## src/rtl/fifo_pkg.sv

```systemverilog
// Shared constants and types for the MCDF channel FIFO read/status controller.
package fifo_pkg;

    localparam int unsigned DEF_PTR_WIDE   = 3;
    localparam int unsigned DEF_DEPTH      = 2 ** DEF_PTR_WIDE;
    localparam int unsigned DEF_AFULL_LVL  = 6;
    localparam int unsigned DEF_AEMPTY_LVL = 2;

    typedef logic [DEF_PTR_WIDE:0] ptr_t;
    typedef logic [DEF_PTR_WIDE:0] cnt_t;

    // Encoding is {rd_acc, wr_acc} so the helper below is a plain cast.
    typedef enum logic [1:0] {
        ACC_NONE = 2'b00,
        ACC_WR   = 2'b01,
        ACC_RD   = 2'b10,
        ACC_BOTH = 2'b11
    } acc_e;

    function automatic acc_e acc_kind(input logic wr_acc, input logic rd_acc);
        return acc_e'({rd_acc, wr_acc});
    endfunction

endpackage

```

## src/rtl/fifo_ptr_cnt.sv

```systemverilog
// Wrap-bit pointer counter: W+1 bits, advances on en_i, wraps from 2**(W+1)-1 to 0.
module fifo_ptr_cnt #(
    parameter int unsigned W = 3
) (
    input  logic         clk,
    input  logic         rst,
    input  logic         en_i,
    output logic [W:0]   ptr_o
);

    logic [W:0] ptr_q;
    logic [W:0] ptr_d;

    always_comb begin
        ptr_d = ptr_q;
        if (en_i) begin
            ptr_d = ptr_q + (W+1)'(1);
        end
    end

    always_ff @(posedge clk) begin
        if (rst) begin
            ptr_q <= '0;
        end else begin
            ptr_q <= ptr_d;
        end
    end

    assign ptr_o = ptr_q;

endmodule

```

## src/rtl/fifo_rd_flag_gen.sv

```systemverilog
// Read-side pointer and status flag generator for the MCDF channel FIFO.
// Define FIFO_ERR_FLAG_EN to build the sticky overflow/underflow registers.
module fifo_rd_flag_gen
    import fifo_pkg::*;
#(
    parameter int unsigned FIFO_PTR_WIDE = DEF_PTR_WIDE,
    parameter int unsigned AFULL_LVL     = DEF_AFULL_LVL,
    parameter int unsigned AEMPTY_LVL    = DEF_AEMPTY_LVL
) (
    input  logic                     clk,
    input  logic                     rst,
    input  logic                     wr_en,
    input  logic                     rd_en,
    output logic [FIFO_PTR_WIDE-1:0] rd_addr,
    output logic [FIFO_PTR_WIDE:0]   count,
    output logic                     full,
    output logic                     empty,
    output logic                     almost_full,
    output logic                     almost_empty,
    output logic                     overflow,
    output logic                     underflow
);

    localparam int unsigned DEPTH = 2 ** FIFO_PTR_WIDE;

    typedef logic [FIFO_PTR_WIDE:0] lptr_t;
    typedef logic [FIFO_PTR_WIDE:0] lcnt_t;

    if (!((AEMPTY_LVL < AFULL_LVL) && (AFULL_LVL <= DEPTH))) begin : g_bad_levels
        $error("fifo_rd_flag_gen: need 0 <= AEMPTY_LVL < AFULL_LVL <= DEPTH");
    end

    lptr_t wr_ptr;
    lptr_t rd_ptr;

    lcnt_t count_q, count_d;
    logic  full_q, full_d;
    logic  empty_q, empty_d;
    logic  afull_q, afull_d;
    logic  aempty_q, aempty_d;

    logic  wr_acc;
    logic  rd_acc;
    acc_e  acc;

    assign wr_acc = wr_en && !full_q;
    assign rd_acc = rd_en && !empty_q;
    assign acc    = acc_kind(wr_acc, rd_acc);

    fifo_ptr_cnt #(.W(FIFO_PTR_WIDE)) u_wr_ptr (
        .clk   (clk),
        .rst   (rst),
        .en_i  (wr_acc),
        .ptr_o (wr_ptr)
    );

    fifo_ptr_cnt #(.W(FIFO_PTR_WIDE)) u_rd_ptr (
        .clk   (clk),
        .rst   (rst),
        .en_i  (rd_acc),
        .ptr_o (rd_ptr)
    );

    // Flags are derived from next-count so they move on the same edge as count.
    always_comb begin
        count_d = count_q;
        unique case (acc)
            ACC_WR:  count_d = count_q + lcnt_t'(1);
            ACC_RD:  count_d = count_q - lcnt_t'(1);
            default: count_d = count_q;
        endcase
        full_d   = (count_d == lcnt_t'(DEPTH));
        empty_d  = (count_d == '0);
        afull_d  = (count_d >= lcnt_t'(AFULL_LVL));
        aempty_d = (count_d <= lcnt_t'(AEMPTY_LVL));
    end

    always_ff @(posedge clk) begin
        if (rst) begin
            count_q  <= '0;
            full_q   <= 1'b0;
            empty_q  <= 1'b1;
            afull_q  <= 1'b0;
            aempty_q <= 1'b1;
        end else begin
            count_q  <= count_d;
            full_q   <= full_d;
            empty_q  <= empty_d;
            afull_q  <= afull_d;
            aempty_q <= aempty_d;
        end
    end

`ifdef FIFO_ERR_FLAG_EN
    logic ovf_q, ovf_d;
    logic unf_q, unf_d;

    always_comb begin
        ovf_d = ovf_q | (wr_en & full_q);
        unf_d = unf_q | (rd_en & empty_q);
    end

    always_ff @(posedge clk) begin
        if (rst) begin
            ovf_q <= 1'b0;
            unf_q <= 1'b0;
        end else begin
            ovf_q <= ovf_d;
            unf_q <= unf_d;
        end
    end

    assign overflow  = ovf_q;
    assign underflow = unf_q;
`else
    assign overflow  = 1'b0;
    assign underflow = 1'b0;
`endif

    assign rd_addr      = rd_ptr[FIFO_PTR_WIDE-1:0];
    assign count        = count_q;
    assign full         = full_q;
    assign empty        = empty_q;
    assign almost_full  = afull_q;
    assign almost_empty = aempty_q;

    a_ptr_consistent: assert property (@(posedge clk) disable iff (rst)
        (full_q  == ((wr_ptr[FIFO_PTR_WIDE-1:0] == rd_ptr[FIFO_PTR_WIDE-1:0]) &&
                     (wr_ptr[FIFO_PTR_WIDE] != rd_ptr[FIFO_PTR_WIDE]))) &&
        (empty_q == (wr_ptr == rd_ptr)) &&
        (count_q == lcnt_t'(wr_ptr - rd_ptr)));

endmodule

```

## config.mk

```make
export PLATFORM = ihp-sg13g2
export DESIGN_NAME = fifo_rd_flag_gen
export DESIGN_NICKNAME = d
export VERILOG_FILES = /design/src/rtl/fifo_pkg.sv /design/src/rtl/fifo_ptr_cnt.sv /design/src/rtl/fifo_rd_flag_gen.sv
export SDC_FILE = /design/constraint.sdc
export NUM_CORES = 1
export LEC_CHECK = 0
export BUFFER_PORTS_ARGS = -buffer_cell sg13g2_buf_4
export CORE_AREA = 20 20 83 86
export DETAILED_ROUTE_END_ITERATION = 7
export DIE_AREA = 0 0 103 106
export PLACE_DENSITY = 0.54
export SLEW_MARGIN = 40
export SYNTH_ARGS = -nofsm -noshare
export SYNTH_HDL_FRONTEND = slang
export SYNTH_SLANG_ARGS = --single-unit
```

## constraint.sdc

```tcl
create_clock -name clk -period 2.3 [get_ports clk]
set_input_delay 0.46 -clock clk [delete_from_list [all_inputs] [get_ports clk]]
set_output_delay 0.46 -clock clk [all_outputs]
set_load 0.01 [all_outputs]
```

==> results of run 1 <==
[stage by stage]
stage | instance area [sq um] | hold slack, ns
floorplan | 1180 | 0.335
global placement | 1370 | 0.336
detailed placement | 1370 | 0.335
CTS | 1400 | 0.361
global route | 1400 | 0.371
finish | 1400 | 0.349
[report_power, final]
group          internal (mW)  switching (mW)  total, mW
registers              0.294          0.0189      0.313
clock network         0.0275          0.0441     0.0717
logic                 0.0701          0.0559      0.126
total                  0.392           0.119      0.511
[cells in the final DEF, fill, tap and decap left out, drive strengths merged, types with 2 or more instances in the layout]
master and count:
tiehi 11, and2 3, a21oi 2, tielo 2, xor2 3, o21ai 2
a22oi 2, dfrbpq 11, xnor2 3, buf 18, nor2 15, nor3 4
inv 5, nor2b 5, mux2 3
[registers in the layout (all words and copies together), names as in the netlist]
name / cells
empty: 1
u_rd_ptr.ptr_o: 3
full: 1
almost_full: 1
count: 4
almost_empty: 1
[cells by family after synthesis]
family / synth area share (%)
and+or+nand+nor: 25.7
DFF: 49.0
AOI/OAI and AO/OA: 6.59
buffers and inverters: 4.13
xor gates and xnor gates: 7.92
muxes: 5.28
other: 1.32
[area by class of cell]
class / count / area [sq um]
Clock buffer: 3 / 27.2
Clock inverter: 1 / 5.44
Fill cell: 253 / 2380
Inverter: 4 / 21.8
Multi-Input combinational cell: 48 / 501
Sequential cell: 11 / 539
Tie cell: 13 / 94.3
Timing Repair Buffer: 15 / 210
[path summary, 6_finish.rpt]
path,start,endpoint,slack (ns),cells after the start
worst max-delay path,wr_en,full,1.15,6
worst min-delay path,u_rd_ptr.ptr_o[2],u_rd_ptr.ptr_o[2],0.35,2
worst max register to register,empty,full,1.27,5
worst min register to register,u_rd_ptr.ptr_o[2],u_rd_ptr.ptr_o[2],0.35,2
[per-layer routing]
| layer | GRT usage, % | vias up | wire length, microns |
|---|---|---|---|
| Metal5 | 0 | - | 0 |
| Metal1 | - | 269 | - |
| Metal3 | 4.44 | 2 | 885 |
| Metal2 | 5.98 | 197 | 963 |
| Metal4 | 0 | 0 | 13 |
[critical path, cell delays in order]
cell and delay [ns]:
sg13g2_buf_4 0.06, sg13g2_nor2b_2 0.13, sg13g2_and3_2 0.19, sg13g2_a22oi_1 0.08, sg13g2_mux2_2 0.18, sg13g2_nor2b_1 0.09
==> flow_summary.yaml, run 1 <==
routing:
  wl_microns: 1860
  first_pass_iters: 4
  post_dr_vias_cell: 4.93
  detail_route.iter0.violations: 13
  detail-route-antenna-nets: 0
  wire_per_inst_microns: 19.6
  remaining_drc_errors: 0
  vias: 468
timing:
  finalHoldViolations: 0
  relSlewSlack_pct: 92.5
  finClkSkew_ns: 0.00687
  worst_slack_ns: 1.15
  fanout_violations: 0
  clock.fmax_mhz: 871
  unrepaired_setup_endpoints_after_global_routing: "no"
  slew_at_the_pin_closest_to_its_max_slew_limit_ns: 0.187
  period_minus_slack_ns: 1.15
  layout_worst_path_cycle_share_pct: 49.9
  setup_tns_ns: 0
  timing_max_transition_violations_final: 0
  finalSetupViolations: 0
clocking:
  ctsRootBufferMaster: "sg13g2_buf_2"
  cts.hold.buffers_added: 0
  cts_tree: "built"
  htreeDepth: 1
  cts.repair.resized: 0
  worstSkewPairLatency_ns: 0.17
  cts.path.max_buffers: 2
  clock-sinks: 11
  post-cts-setup-buffers: 0
  cts_made_buffers: 3
  clk_pin_slew_ns: 0.07
global_route:
  track_usage_pct: 2.55
  antenna_found_initial: 0
  grt_pass1_wl_microns: 2870
  first_global_vias: 485
  overflow: 0
  grt_max_degree: 9
synth:
  synth_top_area_share_pct: 49.0
  yosys-top-cells-count: "sg13g2_nor2_1 (15), sg13g2_dfrbpq_1 (11), sg13g2_inv_1 (4), sg13g2_nor2b_1 (4)"
  synth_area_leaders: "sg13g2_dfrbpq_1 (49%), sg13g2_nor2_1 (9.9%), sg13g2_xnor2_1 (4.0%)"
  synthDistinctLibCells: 25
  yosys.area.top_type: "sg13g2_dfrbpq_1"
  synth_cells: 68
  synthMostInstantiatedCell: "sg13g2_nor2_1"
  synth_flop_cell: "sg13g2_dfrbpq_1"
  synth.yosys.seq_area_share_pct: 49.0
  synthesized_cell_area_sq_um: 1100
  ys_seq_elements: 11
  syn_avg_cell_area_sq_um: 16.2
  yosys_warnings: 1
layout:
  drive_above_1_share_pct: 24.2
  final_cell_count_no_fill: 95
  fin_nets: 100
  antenna_cells: 0
  area_growth_pct: 27.2
  fin_util_pct: 37.1
floorplan:
  core_area_sq_um: 3770
  top_level_ports: 17
  rows: 16
  die_w_microns: 103
  tapCellCount: 0
  dieHeight_microns: 106
  design.die.area_sq_um: 10900
  start_util_pct: 29.1
critical_path:
  path_max_fanout: 6
  crit_arrival_ns: 1.20
  crit_required_ns: 2.35
  endpoint_kind: "flop"
  crit_path_start_kind: "input pin"
  path_class: "in -> reg"
power_and_ir_drop:
  leakagePower_nw: 153
  design_power_total_mw: 0.511
  p_per_cell_area_nw_per_um2: 365
  vdd_drop_max_mv: 1.20
min_path:
  tightest_hold_check_type: "reg -> reg"
placed_design:
  pre_cts_ws_ns: 0.963
  hpwl_microns: 1540
  gp_congestion: 0.476
  port_buffers: 14
  dpl.cell_count: 91
run_status:
  outcome: "finished, final reports clean"
run:
  cap_viol_max_count: 0
(Power assumes the default switching activity.)
==> run 2, diff against run 1 <==
- clock period: 2.3 -> 1.1 ns (I/O delays scaled with it)
==> run 2 against run 1 <==
Count of clock-buffer cells in the layout is the same. Critical path type is now reg -> reg. Clock skew shrank 0.0031 ns. Largest cell class unchanged. Via count increased by 6.2%. Sequential share of layout area decreased by 0.40 points. Combinational power grew 120%. Global-route usage increased by 0.17 points.
==> flow_summary.yaml, run 2 (synthesis results as in run 1) <==
global_route:
  overflow: 0
  antenna_found_initial: 0
  grt_max_degree: 9
  first_global_vias: 528
  grt_pass1_wl_microns: 3150
  track_usage_pct: 2.73
placed_design:
  placed_area_sq_um: 1380
  gp_congestion: 0.476
  port_buffers: 14
  hpwl_microns: 1670
timing:
  timing_max_transition_violations_final: 0
  finalHoldViolations: 0
  slew_at_the_pin_closest_to_its_max_slew_limit_ns: 0.166
  layout_worst_path_cycle_share_pct: 89.5
  relSlewSlack_pct: 93.4
  finalSetupViolations: 0
  finClkSkew_ns: 0.00376
  setup_tns_ns: 0
  fanout_violations: 0
  period_minus_slack_ns: 0.984
  unrepaired_setup_endpoints_after_global_routing: "no"
  clock.fmax_mhz: 1020
power_and_ir_drop:
  power_switching_mw: 0.243
  net_switching_fraction_of_the_power_pct: 22.8
  leakagePower_nw: 153
  comb_power_share_pct: 25.5
  seq_power_share_pct: 61.4
  p_per_cell_area_nw_per_um2: 754
  internal-power_mw: 0.823
  vdd_drop_max_mv: 6.82
  clock_power_share_pct: 13.2
  design_power_total_mw: 1.07
critical_path:
  crit_path_start_kind: "flop"
  path_max_fanout: 4
  crit_required_ns: 1.15
  path_class: "reg -> reg"
  crit_arrival_ns: 1.04
  endpoint_kind: "flop"
layout:
  drive_above_1_share_pct: 23.7
  antenna_cells: 0
  largest_register_ff_count: 4
  mostFrequentLayoutCells: "sg13g2_nor2_1 (15), sg13g2_buf_4 (14), sg13g2_dfrbpq_1 (11), sg13g2_tiehi (11), sg13g2_inv_1 (5)"
  seq_area_sq_um: 539
  fin_area_sq_um: 1410
  multi_input_area_sq_um: 501
  area_growth_pct: 28.5
  layout_commonest_cell: "sg13g2_nor2_1"
  fin_nets: 102
  fill_cells: 248
run:
  cap_viol_max_count: 0
routing:
  wire_per_inst_microns: 20.2
  first_pass_iters: 4
  detail-route-antenna-nets: 0
  detail_route.iter0.violations: 15
  post_dr_vias_cell: 5.12
  remaining_drc_errors: 0
  vias: 497
  wl_microns: 1960
clocking:
  cts.path.max_buffers: 2
  cts.repair.resized: 0
  clk_pin_slew_ns: 0.07
  cts_made_buffers: 3
  htreeDepth: 1
  ctsRootBufferMaster: "sg13g2_buf_2"
  post-cts-setup-buffers: 0
  cts_tree: "built"
  worstSkewPairLatency_ns: 0.17
  cts.hold.buffers_added: 0
  clock-sinks: 11
floorplan:
  dieHeight_microns: 106
  core_area_sq_um: 3770
  tapCellCount: 0
  design.die.area_sq_um: 10900
  top_level_ports: 17
  start_util_pct: 29.1
  rows: 16
  die_w_microns: 103
min_path:
  tightest_hold_check_type: "in -> reg"
run_status:
  outcome: "finished, final reports clean"
==> run 2: changes by cell type in the layout (fill, tap and decap cells not counted) <==
cell / previous run / this run
sg13g2_buf_1: 1 / 3
==> run 2: metrics by stage <==
stage          worst slack [ns]  std cells  hold WS (ns)  util [%]
5_1_grt                  0.0333         97         0.288      37.5
4_1_cts                  0.0963         97         0.270      37.5
2_1_floorplan             0.149         79         0.335         -
3_3_place_gp             0.0414         93         0.336      36.6
6_report                  0.116         97         0.275      37.5
3_5_place_dp             0.0245         93         0.325      36.6
==> run 2: path summary, 6_finish.rpt <==
kind	slack, ns	endpoint	from	cells after the start
max	0.12	almost_empty	empty	5
min	0.28	empty	rst	3
max reg2reg	0.12	almost_empty	empty	5
min reg2reg	0.34	u_rd_ptr.ptr_o[2]	u_rd_ptr.ptr_o[2]	2
==> run 2: layout make-up <==
class / count / share of cell area [%]
Multi-Input combinational cell: 48 / 35.4
Sequential cell: 11 / 38.1
Clock buffer: 3 / 1.93
Clock inverter: 1 / 0.385
Inverter: 4 / 1.54
Timing Repair Buffer: 17 / 15.9
Tie cell: 13 / 6.68
==> run 2: power by group through the flow <==
stage          Sequential (mW)  Combinational, mW  Clock, mW
6_report                 0.654              0.271      0.141
5_1_grt                  0.659              0.304      0.165
4_1_cts                  0.654              0.279      0.150
3_5_place_dp             0.665              0.277          0
3_3_place_gp             0.662              0.275          0
2_1_floorplan            0.669              0.151          0
==> run 2: metal layers <==
metal	GRT usage, %	wire length, microns	vias up
Metal5	0	0	-
Metal4	0	26	0
Metal3	4.64	930	5
Metal2	6.53	998	220
Metal1	-	-	272
==> run 2: critical path, cell delays in order, from the launching register on <==
cell             delay, ns
sg13g2_dfrbpq_1       0.20
sg13g2_nand2b_2       0.14
sg13g2_nor2_1         0.14
sg13g2_mux2_1         0.19
sg13g2_nor3_1         0.11
sg13g2_a21oi_1        0.09
==> run 3, diff against run 2 <==
- ABC_AREA: default -> 1
- CTS_BUF_LIST: default -> sg13g2_buf_4
==> run 3 against run 2 <==
Wire length is 3.8% higher. Combinational power increased by 43%. Clock power up 37%. Utilization grew 3.1 points. Sequential power rose by 5.4%. Total power increased by 19%. Non-clock buffer count up 7. Worst setup slack got worse by 0.045 ns. Largest cell class unchanged. Largest power group unchanged.
==> flow_summary.yaml, run 3 <==
clocking:
  worstSkewPairLatency_ns: 0.17
  cts_made_buffers: 3
  ctsRootBufferMaster: "sg13g2_buf_4"
  cts.hold.buffers_added: 0
  clk_pin_slew_ns: 0.04
  cts_tree: "built"
  clock-sinks: 11
  cts.path.max_buffers: 2
  htreeDepth: 1
power_and_ir_drop:
  leakagePower_nw: 146
  design_power_total_mw: 1.27
  vdd_drop_max_mv: 4.43
  p_per_cell_area_nw_per_um2: 831
synth:
  syn_avg_cell_area_sq_um: 14.0
  yosys_warnings: 1
  ys_seq_elements: 11
  yosys.area.top_type: "sg13g2_dfrbpq_1"
  synth_area_leaders: "sg13g2_dfrbpq_1 (49%), sg13g2_nand2_1 (7.9%), sg13g2_nor2_1 (6.0%)"
  synth_top_area_share_pct: 49.2
  synth.yosys.seq_area_share_pct: 49.2
  synthesized_cell_area_sq_um: 1100
  yosys-top-cells-count: "sg13g2_nand2_1 (12), sg13g2_dfrbpq_1 (11), sg13g2_inv_1 (11)"
  synth_flop_cell: "sg13g2_dfrbpq_1"
  synth_cells: 78
  synthDistinctLibCells: 20
  synthMostInstantiatedCell: "sg13g2_nand2_1"
global_route:
  grt_max_degree: 7
  grt_pass1_wl_microns: 3340
  antenna_found_initial: 0
  track_usage_pct: 2.85
  first_global_vias: 574
  overflow: 0
layout:
  drive_above_1_share_pct: 34.8
  fin_nets: 120
  area_growth_pct: 39.6
  layout_commonest_cell: "sg13g2_buf_4"
  fill_cells: 259
  antenna_cells: 0
  largest_register_ff_count: 4
  mostFrequentLayoutCells: "sg13g2_buf_4 (18), sg13g2_tiehi (11), sg13g2_inv_1 (10), sg13g2_nand2_1 (9)"
floorplan:
  tapCellCount: 0
  die_w_microns: 103
  dieHeight_microns: 106
  design.die.area_sq_um: 10900
  rows: 16
  core_area_sq_um: 3770
  start_util_pct: 29.0
  top_level_ports: 17
run_status:
  outcome: "finished, final reports clean"
critical_path:
  crit_required_ns: 1.15
  crit_arrival_ns: 1.08
  path_max_fanout: 4
  endpoint_kind: "flop"
  crit_path_start_kind: "flop"
  path_class: "reg -> reg"
  worst_r2r_path_cells: 9
routing:
  wl_microns: 2030
  remaining_drc_errors: 0
  vias: 523
  wire_per_inst_microns: 17.6
  first_pass_iters: 3
  detail-route-antenna-nets: 0
  detail_route.iter0.violations: 22
  post_dr_vias_cell: 4.55
timing:
  timing_max_transition_violations_final: 0
  finalSetupViolations: 0
  finalHoldViolations: 0
  fanout_violations: 0
  layout_worst_path_cycle_share_pct: 93.5
  setup_tns_ns: 0
  slew_at_the_pin_closest_to_its_max_slew_limit_ns: 0.142
  clock.fmax_mhz: 972
  period_minus_slack_ns: 1.03
  finClkSkew_ns: 0.000397
  unrepaired_setup_endpoints_after_global_routing: "yes"
  relSlewSlack_pct: 94.3
placed_design:
  hpwl_microns: 1600
  gp_congestion: 0.471
  port_buffers: 14
run:
  cap_viol_max_count: 0
min_path:
  hold-path-cell-count: 2
  tightest_hold_check_type: "in -> reg"
[run 3: area by class of cell]
type	count	area (sq um)	share of cell area, %
Clock buffer	3	43.5	2.85
Clock inverter	1	5.44	0.356
Inverter	12	74.4	4.86
Multi-Input combinational cell	51	483	31.6
Sequential cell	11	544	35.6
Tie cell	13	94.3	6.17
Timing Repair Buffer	24	285	18.6
[run 3: per-layer routing]
metal,vias to the layer above,wire (microns),track usage [%]
Metal1,308,-,-
Metal2,215,1210,7.91
Metal3,0,820,4.08
Metal4,0,0,0
Metal5,-,0,0
[run 3: cells by family (layout without fill, tap and decap cells)]
group | after synthesis | count (layout) | synth area share, %
buffers and inverters | 14 | 40 | 7.78
AOI/OAI and AO/OA | 3 | 3 | 2.48
xor gates and xnor gates | 2 | 2 | 2.65
other | 2 | 13 | 1.32
and+or+nand+nor | 46 | 46 | 36.6
DFF | 11 | 11 | 49.2
[run 3: worst max-delay path, stage by stage (launching register included)]
cell	delay [ns]
sg13g2_dfrbpq_2	0.20
sg13g2_nor2_2	0.08
sg13g2_buf_1	0.10
sg13g2_nand3_1	0.10
sg13g2_nand2_1	0.06
sg13g2_nand2_1	0.05
sg13g2_nor2b_2	0.09
sg13g2_nor2_1	0.12
sg13g2_nor2b_1	0.06
sg13g2_nor2_1	0.06
[run 3: path summary, 6_finish.rpt]
check	startpoint	slack, ns	to
max	empty	0.07	almost_empty
min	rst	0.19	u_rd_ptr.ptr_o[1]
max reg2reg	empty	0.07	almost_empty
min reg2reg	u_rd_ptr.ptr_o[1]	0.31	u_rd_ptr.ptr_o[1]
[run 3: where the power goes]
part / switching (mW) / internal (mW) / total (mW)
clock network: 0.0896 / 0.103 / 0.193
logic: 0.193 / 0.195 / 0.388
registers: 0.0391 / 0.650 / 0.689
[run 3: what timing repair did]
action	in CTS	in global routing
resized for setup	0	12
setup buffers	0	5
setup endpoints to repair	0	4
[run 3: stage by stage]
step                area [sq um]  setup slack, ns  hold slack (ns)  std cells  utilization [%]
floorplan                   1180            0.149            0.276         89                -
global placement            1420          -0.0416            0.291        107             37.5
detailed placement          1420          -0.0642            0.295        107             37.5
CTS                         1460           0.0285            0.184        111             38.8
global route                1530          -0.0420            0.190        115             40.5
finish                      1530           0.0711            0.188        115             40.5
